**src/rtl/gearbox_33_32_sched.sv**
```systemverilog
// Packet-granular round-robin scheduler feeding a 33-to-32 gearbox input through
// a registered valid/ready stage, with optional idle-word fill.
module gearbox_33_32_sched #(
    parameter int          NUM_REQ     = 4,
    parameter int          IDX_W       = 2,
    parameter bit          IDLE_INSERT = 1'b1,
    parameter logic [32:0] IDLE_WORD   = 33'h1_0707_0707
) (
    input  logic                 clk,
    input  logic                 arst,
    input  logic [NUM_REQ*33-1:0] req_data,
    input  logic [NUM_REQ-1:0]   req_valid,
    input  logic [NUM_REQ-1:0]   req_eop,
    output logic [NUM_REQ-1:0]   req_ready,
    output logic [32:0]          gb_din,
    output logic                 gb_din_valid,
    input  logic                 gb_din_ready,
    output logic [IDX_W-1:0]     grant_idx,
    output logic                 active,
    output logic [31:0]          idle_count
);

    typedef enum logic {ARB, LOCKED} state_t;

    state_t           state, state_nxt;
    logic [IDX_W-1:0] rr_ptr;
    logic [32:0]      words [NUM_REQ];
    logic             load;
    logic             cand_found;
    logic [IDX_W-1:0] cand_idx;
    logic [IDX_W-1:0] sel_idx;
    logic             sel_valid;
    logic             sel_eop;
    logic             accept;
    logic [IDX_W-1:0] ptr_after_sel;

    for (genvar i = 0; i < NUM_REQ; i++) begin : g_unpack
        assign words[i] = req_data[33*i +: 33];
    end

    assign load   = !gb_din_valid || gb_din_ready;
    assign active = (state == LOCKED);

    // Rotating search starting at rr_ptr; first valid requester wins.
    always_comb begin
        int unsigned pos;
        cand_found = 1'b0;
        cand_idx   = '0;
        pos        = 0;
        for (int unsigned k = 0; k < NUM_REQ; k++) begin
            pos = rr_ptr + k;
            if (pos >= NUM_REQ) pos = pos - NUM_REQ;
            if (!cand_found && req_valid[pos[IDX_W-1:0]]) begin
                cand_found = 1'b1;
                cand_idx   = pos[IDX_W-1:0];
            end
        end
    end

    always_comb begin
        if (state == LOCKED) begin
            sel_idx   = grant_idx;
            sel_valid = req_valid[grant_idx];
        end else begin
            sel_idx   = cand_idx;
            sel_valid = cand_found;
        end
        sel_eop       = req_eop[sel_idx];
        accept        = load && sel_valid && !arst;
        ptr_after_sel = (sel_idx == IDX_W'(NUM_REQ - 1)) ? '0 : sel_idx + 1'b1;
    end

    always_comb begin
        req_ready = '0;
        if (accept) req_ready[sel_idx] = 1'b1;
    end

    always_comb begin
        state_nxt = state;
        if (accept) state_nxt = sel_eop ? ARB : LOCKED;
    end

    always_ff @(posedge clk or posedge arst) begin
        if (arst) state <= ARB;
        else      state <= state_nxt;
    end

    always_ff @(posedge clk or posedge arst) begin
        if (arst) begin
            gb_din       <= '0;
            gb_din_valid <= 1'b0;
            rr_ptr       <= '0;
            grant_idx    <= '0;
            idle_count   <= '0;
        end else if (load) begin
            if (sel_valid) begin
                gb_din       <= words[sel_idx];
                gb_din_valid <= 1'b1;
                grant_idx    <= sel_idx;
                if (sel_eop) rr_ptr <= ptr_after_sel;
            end else if (IDLE_INSERT) begin
                gb_din       <= IDLE_WORD;
                gb_din_valid <= 1'b1;
                if (idle_count != '1) idle_count <= idle_count + 32'd1;
            end else begin
                gb_din_valid <= 1'b0;
            end
        end
    end

endmodule
```
**config.mk**
```make
export PLATFORM = asap7
export DESIGN_NAME = gearbox_33_32_sched
export DESIGN_NICKNAME = d
export VERILOG_FILES = /design/src/rtl/gearbox_33_32_sched.sv
export SDC_FILE = /design/constraint.sdc
export NUM_CORES = 1
export LEC_CHECK = 0
export BUFFER_PORTS_ARGS = -buffer_cell BUFx3_ASAP7_75t_R
export CELL_PAD_IN_SITES_DETAIL_PLACEMENT = 1
export CELL_PAD_IN_SITES_GLOBAL_PLACEMENT = 2
export CORE_MARGIN = 1
export CORE_UTILIZATION = 33
export CORNER = WC
export CTS_CLUSTER_DIAMETER = 15
export CTS_CLUSTER_SIZE = 24
export DETAILED_ROUTE_END_ITERATION = 6
export PLACE_DENSITY_LB_ADDON = 0.1
export SLEW_MARGIN = 20
export SYNTH_ARGS = -nofsm -noshare
export SYNTH_HDL_FRONTEND = slang
export SYNTH_SLANG_ARGS = --single-unit
```
**constraint.sdc**
```tcl
# times in ps, capacitances in fF
create_clock -name clk -period 1040 [get_ports clk]
set_input_delay 156 -clock clk [delete_from_list [all_inputs] [get_ports clk]]
set_output_delay 156 -clock clk [all_outputs]
set_load 1 [all_outputs]
```
==> results.ini, run 1 <==
[critical_path]
cp_top_family = buffers and inverters
worstPathArrival_ps = 647
worst_setup_path_start_kind = flip-flop
crit_top_cell = AND2x2
path_cells = INVx1 > AOI211x1 > AO22x1 > NOR2x1 > BUFx2 > AND2x2 > AND2x2 > BUFx3
end_kind = output port
reg2regPathDepth = 8
critPathRequiredTime_ps = 884
worstSetupPathType = flip-flop to output port
crit_slowest_cell = DFFASRHQNx1
regToRegEndpoint = gb_din[6]$_DFFE_PP0P_
crit_fanout = 27
crit_buf_inv = 3
cp_slowest_stage_delay_ps = 119
ff2ff_setup_slack_ps = 396
worstReg2RegStart = rr_ptr[0]$_DFFE_PP0P_

[sta]
clock_skew_ps = 7.05
finalSetupViolCount = 0
finalMaxSlewViolations = 0
rsz0062_at_grt = no
fin_hold_ws_ps = 88.4
worstMarginPinSlew_ps = 232
fmax_ghz = 1.25
post-route-period-util_pct = 77.2
report.final.hold_viol_count = 0
setup-tns-final_ps = 0
max-slew-margin-rel_pct = 27.5
period_needed_ps = 803

[cts]
cts_sinks = 71
cts_tree = built
clock_latency_ps = 93
cts_buffers = 9
clkSlewWorstSetupHoldPaths_ps = 38
post-cts-setup-buffer-count = 0
clockRootBuffer = BUFx4
clock_path_buffers = 2
cts-htree-levels = 3
cts_hold_buf = 0
cts_resized = 0

[synth]
syn_area_um2 = 71.7
synth_common_cells = AND2x2 (125), INVx1 (78), DFFASRHQNx1 (71)
synth_most_common_cell = AND2x2
synthArstFlopShare_pct = 100
yosys_most_used_dff = DFFASRHQNx1
synth_top_area_cell = DFFASRHQNx1
ys_seq_area_share_pct = 37.6
syn_avg_cell_area_um2 = 0.129
yosys_register_bits = 71
yosys.area.top_type_share_pct = 37.6
ys_warn_count = 1
synthCells = 557
synth_cell_types = 41
synthTopCellsByArea = DFFASRHQNx1 (38%), AND2x2 (15%), OR3x1 (7.2%)

[drt]
drt_first_pass_iters = 3
drc = 0
routed_via_density = 6.44
drt_wl_total_mm = 2.01
drtIter0Drc = 129
num_vias = 5931
wire_per_inst_um = 2.18
ant_nets = 0

[worst_hold_path]
hold_start = idle_count[31]$_DFFE_PP0P_
hold_depth = 1
hold_end = idle_count[31]$_DFFE_PP0P_
hold_path.class = flip-flop to flip-flop

[place]
place_congestion = 0.549
io_buffers = 215
dp_hpwl_mm = 1.58
dpl_cell_area_um2 = 93.2

[floorplan]
boundaryPins = 216
initial_core_util_pct = 33.5
core_um2 = 214
die_height_um = 16.7
dieArea_um2 = 280
rows = 54
die_x_um = 16.7

[global_routing]
grtUsageTotal_pct = 8.69
grt_pass1_vias = 6228
grt_max_degree = 46
grt_overflow = 0
grt_pass1_wl_mm = 3.12

[final_layout]
area_growth_pct = 32.3
fill_cells = 1492
num-nets-final = 952
design_area_um2 = 94.9
drive_gt1_share_pct = 53.3
antennaDiodeCount = 0

[pwr]
p_leak_nw = 1080
vdd_drop_max_mv = 1.05
cellPowerDensity_nw_per_um2 = 4220
total_power_mw = 0.400

[status]
status = finished clean

[job]
maxCapViolations = 0

[cell families after synthesis]
| logic type | after synthesis | share of synthesized area (%) |
|---|---|---|
| AO/OA/AOI/OAI | 99 | 16.9 |
| buffers and inverters | 131 | 10.5 |
| AND/OR/NAND/NOR | 232 | 29.7 |
| flip-flops | 71 | 37.6 |
| XOR/XNOR | 23 | 5.25 |
| other | 1 | 0.0610 |
[worst max path at each step]
stage	cells after the start	start	endpoint	slack (ps)
2_1_floorplan	3	arst	req_ready[0]	249
3_3_place_gp	9	req_valid[2]	req_ready[2]	301
3_5_place_dp	9	req_valid[2]	req_ready[2]	292
4_1_cts	8	active$_DFFE_PP0P_	req_ready[2]	238
5_1_grt	8	active$_DFFE_PP0P_	req_ready[2]	206
6_report	8	active$_DFFE_PP0P_	req_ready[2]	237
[state kept, by name, indices dropped and copies added, names as in the netlist]
signal,count
gb_din,33
idle_count,32
grant_idx,2
rr_ptr,2
active,1
gb_din_valid,1
[layer usage]
layer	vias up	routed length, um	GRT usage [%]
M1	2258	-	-
M2	3178	728	17.7
M3	347	919	16.6
M4	148	202	4.16
M5	0	157	4.48
M6	0	0	0
M7	-	0	0
[where the power goes]
part           switching, mW  internal [mW]  total, mW
clock network         0.0235         0.0200     0.0435
registers             0.0111         0.0864     0.0977
logic                  0.118          0.140      0.259
total                  0.152          0.247      0.400
[layout make-up]
class                   count  area [um2]  share of cell area [%]
clock buffers              11        1.33                    1.40
clock inverters             4       0.335                   0.354
inverters                  81        3.62                    3.81
multi-input cells         354        37.2                    39.2
flip-flops and latches     71        26.9                    28.4
well taps                 108        3.15                    3.32
tie cells                  72        3.15                    3.32
repair buffers            220        19.2                    20.2
[worst register-to-register path: cells and delay by family (launching register included)]
family | cells | stage delay (ps)
simple gates | 4 | 175
buf+inv | 2 | 154
compound gates | 2 | 152
flops | 1 | 131
[through the flow]
stage / worst slack, ps / std cells / utilization [%]
2_1_floorplan: 249 / 628 / -
3_3_place_gp: 301 / 906 / 43.5
3_5_place_dp: 292 / 906 / 43.5
4_1_cts: 238 / 921 / 44.3
5_1_grt: 206 / 921 / 44.3
6_report: 237 / 921 / 44.3
[cell usage in the layout (no fill, tap or decap), types with 4 or more instances in the layout]
cell type | synthesis | layout
XNOR2x1 | 5 | 5
AND3x1 | 4 | 4
OR3x1 | 59 | 59
XNOR2x2 | 18 | 18
OR2x2 | 4 | 4
AND4x1 | 4 | 4
BUFx2 | 37 | 5
AND2x2 | 125 | 125
OA21x2 | 17 | 17
NAND2x1 | 10 | 10
BUFx3 | 11 | 215
OAI21x1 | 9 | 9
AO21x1 | 10 | 10
AO221x1 | 12 | 12
NOR2x1 | 9 | 9
BUFx4 | 0 | 9
INVx1 | 78 | 77
DFFASRHQNx1 | 71 | 71
AO32x1 | 21 | 20
OA22x2 | 13 | 13
AOI21x1 | 5 | 5
OA211x2 | 6 | 6
TIEHIx1 | 1 | 72
No activity file was read; power rests on OpenSTA's default activity.
==> inputs of run 2 (changes only) <==
--- a/config.mk
+++ b/config.mk
@@ -9,7 +9,7 @@
 export CELL_PAD_IN_SITES_DETAIL_PLACEMENT = 1
 export CELL_PAD_IN_SITES_GLOBAL_PLACEMENT = 2
 export CORE_MARGIN = 1
-export CORE_UTILIZATION = 33
+export CORE_UTILIZATION = 28
 export CORNER = WC
 export CTS_CLUSTER_DIAMETER = 15
 export CTS_CLUSTER_SIZE = 24
==> constraint.sdc (replaced) <==
# times in ps, capacitances in fF
create_clock -name clk -period 640 [get_ports clk]
set_input_delay 96 -clock clk [delete_from_list [all_inputs] [get_ports clk]]
set_output_delay 96 -clock clk [all_outputs]
set_load 1 [all_outputs]
==> run 2 against run 1 <==
Sequential share of layout area shrank 0.61 points. Clock power grew 55%. Count of clock-buffer cells in the layout shrank 1. Worst hold slack lost 66 ps. Sequential power grew 60%. Setup slack lost 220 ps. Routed wire length grew 5.4%. Non-clock buffer count grew 19.
==> results.ini, run 2 (same netlist as run 1, synthesis figures left out) <==
[pwr]
switching_share_pct = 38.7  ; was 38.0%
p_int_mw = 0.407  ; was 0.247 mW
combPwrFrac_pct = 66.4  ; was 64.7%
p_switching_mw = 0.258  ; was 0.152 mW
p_leak_nw = 1110  ; was 1080 nW
vdd_drop_max_mv = 1.78  ; was 1.05 mV
power_frac_clock_pct = 10.1  ; was 10.9%
power_frac_seq_pct = 23.5  ; was 24.4%
cellPowerDensity_nw_per_um2 = 6870  ; was 4220 nW/um2

[final_layout]
final_common_cell = BUFx3  ; unchanged
antennaDiodeCount = 0  ; unchanged
design_area_um2 = 97.0  ; was 94.9 um2
largest_reg_flops = 33  ; unchanged
top_register = gb_din  ; unchanged
num-nets-final = 971  ; was 952
multiInputGateArea_um2 = 37.4  ; was 37.2 um2
area_growth_pct = 35.3  ; was 32.3%
fill_cells = 1628  ; was 1,492
register_area_um2 = 26.9  ; unchanged
utilization_pct = 38.9  ; was 44.3%
layout_common_cells = BUFx3 (219), AND2x2 (123), INVx1 (76), TIEHIx1 (72), DFFASRHQNx1 (71)  ; was BUFx3 (215), AND2x2 (125), INVx1 (77), TIEHIx1 (72), DFFASRHQNx1 (71)
largest_registers = gb_din: 33 flops, idle_count: 32 flops  ; unchanged
drive_gt1_share_pct = 54.7  ; was 53.3%

[critical_path]
worstSetupPathType = flip-flop to output port  ; unchanged
critPathRequiredTime_ps = 544  ; was 884 ps
crit_fanout = 5  ; was 27
end_kind = output port  ; unchanged
worst_setup_path_start_kind = flip-flop  ; unchanged
worstPathArrival_ps = 527  ; was 647 ps

[global_routing]
grtUsageTotal_pct = 7.93  ; was 8.69%
grt_pass1_wl_mm = 3.22  ; was 3.12 mm
grt_overflow = 0  ; unchanged
grt_pass1_vias = 6376  ; was 6,228
grt_max_degree = 44  ; was 46

[sta]
report.final.hold_viol_count = 0  ; unchanged
fmax_ghz = 1.60
post-route-period-util_pct = 97.4
worstMarginPinSlew_ps = 217  ; was 232 ps
clock_skew_ps = 6.78  ; was 7.05 ps
period_needed_ps = 623
finalMaxSlewViolations = 0  ; unchanged
max-slew-margin-rel_pct = 32.2  ; was 27.5%
fin_hold_ws_ps = 22.4  ; was 88.4 ps
finalSetupViolCount = 0  ; unchanged

[job]
maxCapViolations = 0  ; unchanged

[cts]
clockRootBuffer = BUFx4  ; unchanged
cts_buffers = 9  ; unchanged
cts_hold_buf = 0  ; unchanged
cts_sinks = 71  ; unchanged
clock_path_buffers = 2  ; unchanged
cts_tree = built  ; unchanged
clkSlewWorstSetupHoldPaths_ps = 39  ; was 38 ps
cts-htree-levels = 3  ; unchanged
clock_latency_ps = 95  ; was 93 ps

[place]
io_buffers = 215  ; unchanged
dp_hpwl_mm = 1.65  ; was 1.58 mm
place_congestion = 0.547  ; was 0.549
dpl_cell_area_um2 = 93.9  ; was 93.2 um2

[drt]
drc = 0  ; unchanged
ant_nets = 0  ; unchanged
drt_first_pass_iters = 4  ; was 3
drtIter0Drc = 129  ; unchanged
wire_per_inst_um = 2.23  ; was 2.18 um
num_vias = 6019  ; was 5,931
routed_via_density = 6.34  ; was 6.44
drt_wl_total_mm = 2.12  ; was 2.01 mm

[floorplan]
dieArea_um2 = 324  ; was 280 um2
die_height_um = 18.0  ; was 16.7 um
boundaryPins = 216  ; unchanged
core_um2 = 249  ; was 214 um2
initial_core_util_pct = 28.7  ; was 33.5%
rows = 58  ; was 54
die_x_um = 18.0  ; was 16.7 um

[worst_hold_path]
hold_path.class = input port to async pin  ; was flip-flop to flip-flop

[status]
status = finished clean  ; unchanged

-- run 2: cell count changes in the layout (fill, tap and decap cells not counted), sizes merged --
cell  previous run  this run
INV             85        87
BUF            231       249
-- run 2: final cells by class --
class,count,area share [%]
clock buffers,10,1.02
clock inverters,6,0.571
inverters,81,3.74
well taps,116,3.49
flip-flops and latches,71,27.8
tie cells,72,3.25
multi-input cells,354,38.6
repair buffers,239,21.6
-- run 2: routing by layer --
layer,vias to the layer above,global-route usage [%],wire (um)
M3,335,15.5,978
M4,143,3.65,206
M6,0,0,0
M2,3241,15.9,772
M1,2298,-,-
M5,2,4.03,158
M7,-,0,0
-- run 2: timing repair --
action / 4_1_cts / 5_1_grt
pin swaps: 0 / 3
resized for setup: 4 / 1
setup buffers: 5 / 6
setup endpoints to repair: 3 / 4
-- run 2: critical path, cell delays in order (launching register included) --
cell and delay, ps:
DFFASRHQNx1 116, BUFx2 45, AO21x1 32, AND2x2 34, OR3x1 51, OA31x2 52, AND2x2 42, AND2x2 32
BUFx3 28
-- run 2: path summary, 6_finish.rpt --
| kind | startpoint | end | slack [ps] | cells after the start |
|---|---|---|---|---|
| setup / recovery | rr_ptr[0]$_DFFE_PP0P_ | req_ready[3] | 17 | 8 |
| hold / removal | arst | idle_count[25]$_DFFE_PP0P_ | 22 | 2 |
| setup reg to reg | idle_count[3]$_DFFE_PP0P_ | idle_count[11]$_DFFE_PP0P_ | 58 | 7 |
| hold reg to reg | idle_count[31]$_DFFE_PP0P_ | idle_count[31]$_DFFE_PP0P_ | 88 | 1 |
| max in group asynchronous | arst | gb_din[17]$_DFFE_PP0P_ | 421 | 4 |
| min in group clk | req_eop[0] | rr_ptr[0]$_DFFE_PP0P_ | 52 | 4 |
-- run 2: stage by stage --
stage	power, mW	std cells	TNS, ps	setup slack (ps)
2_1_floorplan	0.520	628	0	94.7
3_3_place_gp	0.588	920	0	62.5
3_5_place_dp	0.591	920	0	57.2
4_1_cts	0.668	941	0	0.262
5_1_grt	0.702	949	-3.20	-3.20
6_report	0.666	949	0	16.5
-- run 2: power groups by stage --
stage                     sequential (mW)  combinational (mW)  clock [mW]
after floorplan                     0.157               0.362           0
after global placement              0.161               0.427           0
after detailed placement            0.161               0.429           0
after CTS                           0.157               0.441      0.0699
after global routing                0.158               0.471      0.0729
final                               0.156               0.442      0.0675
